[src/rtl/servo_slew_bank.sv]
// Multi-channel servo PWM generator. Each channel ramps its pulse width toward a
// commanded target by at most SLEW_US per frame, changing only at frame boundaries.
module servo_slew_bank #(
    parameter int CLK_HZ   = 50_000_000,
    parameter int NCH      = 2,
    parameter int POS_W    = 12,
    parameter int FRAME_US = 20000,
    parameter int SLEW_US  = 20,
    parameter int MIN_US   = 500,
    parameter int MAX_US   = 2500,
    parameter int INIT_US  = 1000,
    localparam int CW      = (NCH > 1) ? $clog2(NCH) : 1
) (
    input  logic             clk_50MHz,
    input  logic             rst,
    input  logic             cmd_valid,
    output logic             cmd_ready,
    input  logic [CW-1:0]    cmd_ch,
    input  logic [POS_W-1:0] cmd_pos,
    output logic [NCH-1:0]   pwm_out,
    output logic [NCH-1:0]   settled,
    output logic             frame_tick
);

    localparam int DIV     = CLK_HZ / 1_000_000;
    localparam int PRE_W   = (DIV > 1) ? $clog2(DIV) : 1;
    localparam int US_W    = $clog2(FRAME_US + 1);
    localparam int INIT_CL = (INIT_US < MIN_US) ? MIN_US :
                             (INIT_US > MAX_US) ? MAX_US : INIT_US;
    localparam logic [POS_W-1:0]        INIT_V = POS_W'(INIT_CL);
    localparam logic [POS_W-1:0]        SLEW_V = POS_W'(SLEW_US);
    localparam logic signed [POS_W+1:0] SLEW_S = (POS_W + 2)'(SLEW_US);

    logic [PRE_W-1:0]        pre_q;
    logic [US_W-1:0]         us_q;
    logic                    strobe;
    logic                    wrap;
    logic                    accept;
    logic [POS_W-1:0]        pos_cl;
    logic [POS_W-1:0]        cur_q [NCH];
    logic [POS_W-1:0]        cur_d [NCH];
    logic [POS_W-1:0]        tgt_q [NCH];
    logic [POS_W-1:0]        tgt_d [NCH];
    logic signed [POS_W+1:0] diff  [NCH];

    function automatic logic [POS_W-1:0] clamp_pos(input logic [POS_W-1:0] p);
        if (32'(p) < MIN_US) return POS_W'(MIN_US);
        if (32'(p) > MAX_US) return POS_W'(MAX_US);
        return p;
    endfunction

    assign strobe    = (pre_q == PRE_W'(DIV - 1));
    assign wrap      = strobe && (us_q == US_W'(FRAME_US - 1));
    assign cmd_ready = !rst;
    assign accept    = cmd_valid && cmd_ready;
    assign pos_cl    = clamp_pos(cmd_pos);

    // Slew uses the old target, so a command coinciding with a boundary only
    // takes effect from the following boundary. Out-of-range channels match no i.
    always_comb begin
        for (int i = 0; i < NCH; i++) begin
            cur_d[i] = cur_q[i];
            tgt_d[i] = tgt_q[i];
            diff[i]  = $signed({2'b00, tgt_q[i]}) - $signed({2'b00, cur_q[i]});
            if (wrap) begin
                if (diff[i] > SLEW_S) begin
                    cur_d[i] = cur_q[i] + SLEW_V;
                end else if (diff[i] < -SLEW_S) begin
                    cur_d[i] = cur_q[i] - SLEW_V;
                end else begin
                    cur_d[i] = tgt_q[i];
                end
            end
            if (accept && (cmd_ch == CW'(i))) begin
                tgt_d[i] = pos_cl;
            end
        end
    end

    always_ff @(posedge clk_50MHz) begin
        if (rst) begin
            pre_q      <= '0;
            us_q       <= '0;
            pwm_out    <= '0;
            settled    <= '1;
            frame_tick <= 1'b0;
            for (int i = 0; i < NCH; i++) begin
                cur_q[i] <= INIT_V;
                tgt_q[i] <= INIT_V;
            end
        end else begin
            pre_q      <= strobe ? '0 : pre_q + PRE_W'(1);
            if (strobe) begin
                us_q <= wrap ? '0 : us_q + US_W'(1);
            end
            frame_tick <= wrap;
            for (int i = 0; i < NCH; i++) begin
                pwm_out[i] <= (32'(us_q) < 32'(cur_q[i]));
                settled[i] <= (cur_d[i] == tgt_d[i]);
                cur_q[i]   <= cur_d[i];
                tgt_q[i]   <= tgt_d[i];
            end
        end
    end

endmodule
[config.mk]
export PLATFORM = asap7
export DESIGN_NAME = servo_slew_bank
export DESIGN_NICKNAME = d
export VERILOG_FILES = /design/src/rtl/servo_slew_bank.sv
export SDC_FILE = /design/constraint.sdc
export NUM_CORES = 1
export LEC_CHECK = 0
export ABC_AREA = 1
export ABC_CLOCK_PERIOD_IN_PS = 630
export BUFFER_PORTS_ARGS = -buffer_cell BUFx4_ASAP7_75t_R
export CAP_MARGIN = 20
export CORE_UTILIZATION = 62
export CORNER = TC
export CTS_BUF_LIST = BUFx16f_ASAP7_75t_R
export DETAILED_ROUTE_END_ITERATION = 6
export PLACE_DENSITY = 0.91
export SLEW_MARGIN = 5
export SYNTH_ARGS = -nofsm -noshare
export SYNTH_HDL_FRONTEND = slang
export SYNTH_SLANG_ARGS = --single-unit
[constraint.sdc]
# times in ps, capacitances in fF
create_clock -name clk_50MHz -period 630 [get_ports clk_50MHz]
set_input_delay 31.5 -clock clk_50MHz [delete_from_list [all_inputs] [get_ports clk_50MHz]]
set_output_delay 31.5 -clock clk_50MHz [all_outputs]
set_load 5 [all_outputs]
### After elaboration in Yosys (flattened, before gate mapping)

Memory sizes are Yosys's and may differ from the RTL's.
Cells that the tools add are included.

| storage, ports and cells | value |
|---|---|
| flip-flop bits (word level) | 26 |
| RAM bits | 48 |
| input port bits | 16 |
| output and inout bits | 6 |
| word-level logic and storage cells | 61 |
| memories | 2 |

| operators by class | value |
|---|---|
| add/sub/neg operators | 8 |
| magnitude comparators | 8 |
| equal/unequal tests | 4 |
| muxes and demuxes | 23 |
| bitwise logic cells | 5 |
| reduce and logical (&&, ||, !) cells | 6 |

Memories:

| memory | depth | bits a word | rd ports | clocked after Yosys merged registers in | write ports | RTL line | RTL |
|---|---|---|---|---|---|---|---|
| cur_q | 2 | 12 | 2 | 0 | 2 | 40 | `logic [POS_W-1:0] cur_q [NCH];` |
| tgt_q | 2 | 12 | 2 | 0 | 2 | 42 | `logic [POS_W-1:0] tgt_q [NCH];` |

Operators with widths:

| kind | number |
|---|---|
| two-way mux 12 bit | 16 |
| less-than comparator 15 x 12 -> 1 bit | 2 |
| > comparator 13 x 6 -> 1 bit (second input constant) | 2 |
| less-than comparator 13 x 6 -> 1 bit (second input constant) | 2 |
| subtractor 12 x 12 -> 13 bit | 2 |
| adder 12 x 5 -> 12 bit (second input constant) | 2 |
| equality test 12 bit | 2 |
| subtractor 12 x 5 -> 12 bit (second input constant) | 2 |
| adder 15 x 1 -> 15 bit (second input constant) | 1 |
| equality test 15 bit (second input constant) | 1 |
| two-way mux 15 bit | 1 |
| > comparator 12 bit (second input constant) | 1 |
| less-than comparator 12 x 9 -> 1 bit (second input constant) | 1 |
| adder 6 x 1 -> 6 bit (second input constant) | 1 |
| equality test 6 bit (second input constant) | 1 |
| two-way mux 1 bit | 6 |
| logical AND 1 bit | 4 |
| OR 1 bit | 4 |
| OR reduction 2 bit | 1 |
| zero test 1 bit | 1 |
| inverter 1 bit | 1 |

### Logic depth before layout (Yosys ltp)

| depth | value |
|---|---|
| depth after elaboration | 7 |
| depth in mapped cells | 21 |
| gate-level depth less buffers | 21 |

### Worst setup path before layout

OpenSTA, ideal clock, no wires.

| path | value |
|---|---|
| path type | register to register |
| from | mem tgt_q[1][3], in the netlist tgt_q[0][15] |
| to | reg settled[1] |
| library setup time | 21.3 ps |
| arrival time | 449.2 ps |
| required time | 608.7 ps |
| path slack | 159.5 ps |
| cell stages (with the launch flop) | 20 |
| path buffers | 0 |
| period minus slack after synthesis | 470.5 ps |
| path through | DFFHQNx1 -> INVx1 -> NAND2x1 -> AOI21x1 -> INVx1 -> OAI21x1 -> XOR2x2 -> AOI21x1 -> NOR2x1 -> NAND2x1 -> NOR2x1 -> AOI21x1 -> NOR2x2 -> NAND2x1 -> AOI21x1 -> XOR2x2 -> NAND2x1 -> NOR2x1 -> NAND2x1 -> OAI21x1 |

RTL lines:

| item | RTL line | RTL |
|---|---|---|
| from (decl) | 42 |  |
| to (signal, indexed assignment) | 99 | `settled[i] <= (cur_d[i] == tgt_d[i]);` |
| to (decl) | 21 | `output logic [NCH-1:0] settled,` |

==> flow_summary_export.csv <==
group,metric,value,unit
floorplanning,fp-row-count,49,
critical_path,critPathBufInv,0,
clock_tree,clock_latency,49,ps
outcome,status,"finished, final reports clean",
layout,nets,1029,
pwr,power,0.000468,W
placement,routabilityCongestion,0.584,
drt,via_per_inst,7.33,
critical_path,crit_required,668,ps
critical_path,cp_top_family,"simple AND/OR/NAND/NOR gates",
sta,worst-slew-pin-transition,164,ps
floorplanning,start_util,63.7,%
layout,fillers,842,
sta,drv_slew,0,
critical_path,critPathCaptureType,"flip-flop",
clock_tree,cts_root_buf,"BUFx16f",
synthesis,synth_area_leader_cell,"DFFHQNx1",
pwr,vdd_drop_max,0.00210,V
synthesis,synth_area_leaders,"DFFHQNx1 19%, NOR2x1 13%, NAND2x1 11%",
pwr,p_leak,116,nW
drt,drtPass1Iterations,4,
grt,grt_pass1_wl,3.66,mm
layout,final_cell_area,119,um^2
critical_path,rr_worst_depth,16,
critical_path,cp-start-kind,"flip-flop",
layout,syn_to_final_growth,4.92,%
clock_tree,cts.repair.resized,0,
drt,wire_per_inst,2.04,um
sta,final.setup.tns,0,ps
grt,grt_max_degree,39,
drt,wirelength,2.28,mm
floorplanning,core,178,um^2
critical_path,slowest_stage,"DFFHQNx1",
clock_tree,htree_num_levels,3,
synthesis,postSynth.asyncResetShare,0,%
critical_path,max_stage_delay,89,ps
clock_tree,cts.sinks,74,
sta,setup_violations,0,
critical_path,worst-path-max-fanout,13,
clock_tree,cts_buffer_depth,2,
floorplanning,io_pins,22,
clock_tree,cts_buffers,9,
critical_path,crit_arrival,586,ps
synthesis,ys_types,35,
clock_tree,postCtsHoldBufs,0,
drt,drt_iter0_markers,191,
sta,max_freq,1830,MHz
synthesis,syn_area,113,um^2
synthesis,synth.most_common_cell,"NOR2x1",
sta,min_period,548,ps
synthesis,ys_warn_count,1,
pwr,p_per_area,3940,nW/um^2
sta,max_slew_margin,48.8,%
sta,hold_viol_final,0,
sta,rsz0062_at_grt,"false",
clock_tree,cts_setup_buffers,0,
critical_path,path_cells,"XOR2x2 -> NOR2x1 -> NAND2x1 -> NAND2x1 -> AO21x1 -> XOR2x2 -> NAND3x1 -> OAI21x1 -> AND3x1 -> NOR2x1 -> OAI21x1 -> NAND2x1 -> NAND2x1 -> NOR2x1 -> NAND2x1 -> OAI21x1",
synthesis,syn_inst,1018,
drt,num_vias,8185,
floorplanning,die_area,241,um^2
grt,grt_overflow,0,
placement,placed_cell_area,115,um^2
sta,clock_skew,3.78,ps
clock_tree,clkTransAtPathRegs,11,ps
synthesis,yosys_most_used_dff,"DFFHQNx1",
layout,num_antenna_cells,0,
min_path,hold_class,"in -> reg",
critical_path,cp.depth,16,
placement,portBuffers,21,
run,cap_violations,0,
placement,place_hpwl,1.77,mm
grt,gr-usage-all-layers,11.6,%
sta,fin_crit_sh,86.9,%
min_path,min_path_cells,2,
synthesis,postSynthAreaPerCell,0.111,um^2
synthesis,synth-seq-cells,74,
drt,post-route-drc-count,0,
grt,grt_pass1_vias,7398,
synthesis,synth_common_cells,"173 x NOR2x1, 143 x NAND2x1, 123 x INVx1, 74 x DFFHQNx1, 74 x OAI21x1",
critical_path,critPathKind,"reg -> reg",
floorplanning,die_h,15.5,um
critical_path,cpMostUsedCell,"NAND2x1",
floorplanning,die_x,15.5,um
clock_tree,cts_tree,"built",
synthesis,synthesis.nets,1034,
synthesis,synth_top_cell_area_share,19.1,%
drt,ant_nets,0,
layout,drive_gt1_share,21.6,%
synthesis,ys_seq_area_share,19.1,%
## area by class of cell
| class | instances | area (um^2) | share of cell area [%] |
|---|---|---|---|
| Clock buffer | 11 | 3.53 | 2.97 |
| Clock inverter | 5 | 0.292 | 0.245 |
| Inverter | 133 | 5.99 | 5.04 |
| Multi-Input combinational cell | 771 | 82.1 | 69.1 |
| Sequential cell | 74 | 21.6 | 18.2 |
| Tap cell | 98 | 2.86 | 2.41 |
| Timing Repair Buffer | 24 | 2.46 | 2.07 |
## sequential cells by signal (all words and copies together) (netlist names)
register / count
cur_q: 24
tgt_q: 24
us_q: 15
pre_q: 6
pwm_out: 2
settled: 2
frame_tick: 1
## report_power, final
group	internal, W	leakage, nW	switching, W
Sequential	0.000144	16.2	0.00000369
Combinational	0.0000498	93.7	0.0000853
Clock	0.000121	5.88	0.0000635
Total	0.000315	116	0.000152
## stage by stage
stage               std cells  setup slack (ps)  hold WS [ps]  utilization [%]
global placement         1100               103          64.3             64.6
global route             1116              63.4          37.3             66.8
CTS                      1116              84.4          35.6             66.8
floorplan                1018               160          59.1                -
detailed placement       1100              97.0          66.4             64.6
finish                   1116              82.4          35.0             66.8
## cells by family after synthesis
family / Yosys count / synth area share [%]
adders and majority gates: 4 / 0.463
buffers and inverters: 173 / 8.45
xor gates and xnor gates: 98 / 14.0
AOI/OAI and AO/OA: 232 / 22.9
DFF: 74 / 19.1
and+or+nand+nor: 437 / 35.1
## path summary, 6_finish.rpt
check               start           end  slack, ps
max reg2reg  cur_q[0][18]    settled[1]         82
max          cur_q[0][18]    settled[1]         82
min reg2reg      pre_q[1]      pre_q[1]         66
min                   rst  cur_q[0][11]         35
## placed cells by master (no fill, tap or decap), types with 7 or more instances in the layout
cell	synthesis	routed
AND2x2	26	26
AND3x1	35	35
AND4x1	7	7
AO21x1	41	41
AO22x1	8	8
AOI21x1	66	66
AOI22x1	8	8
BUFx16f	0	11
BUFx4	0	21
DFFHQNx1	74	74
INVx1	123	124
INVx2	8	11
NAND2x1	143	143
NOR2x1	173	173
OA21x2	26	26
OAI21x1	74	74
OR2x2	12	12
OR3x1	13	13
XNOR2x1	7	7
XNOR2x2	21	21
XOR2x2	70	70
## layer usage
layer | up-vias | GRT usage, % | wire length, um
M1 | 3224 | - | -
M2 | 4419 | 28.0 | 832
M3 | 507 | 23.9 | 1150
M4 | 35 | 2.29 | 255
M5 | 0 | 1.72 | 36
M6 | 0 | 0 | 0
M7 | - | 0 | 0
## worst reg2reg max path, stage by stage, from the launching register on
cell      delay [ps]
DFFHQNx1          89
XOR2x2            61
NOR2x1            25
NAND2x1           18
NAND2x1           11
AO21x1            28
XOR2x2            39
NAND3x1           15
OAI21x1           70
AND3x1            67
NOR2x1            24
OAI21x1           21
NAND2x1           13
NAND2x1           13
NOR2x1            16
NAND2x1           17
OAI21x1           10
(Power assumes the default switching activity.)
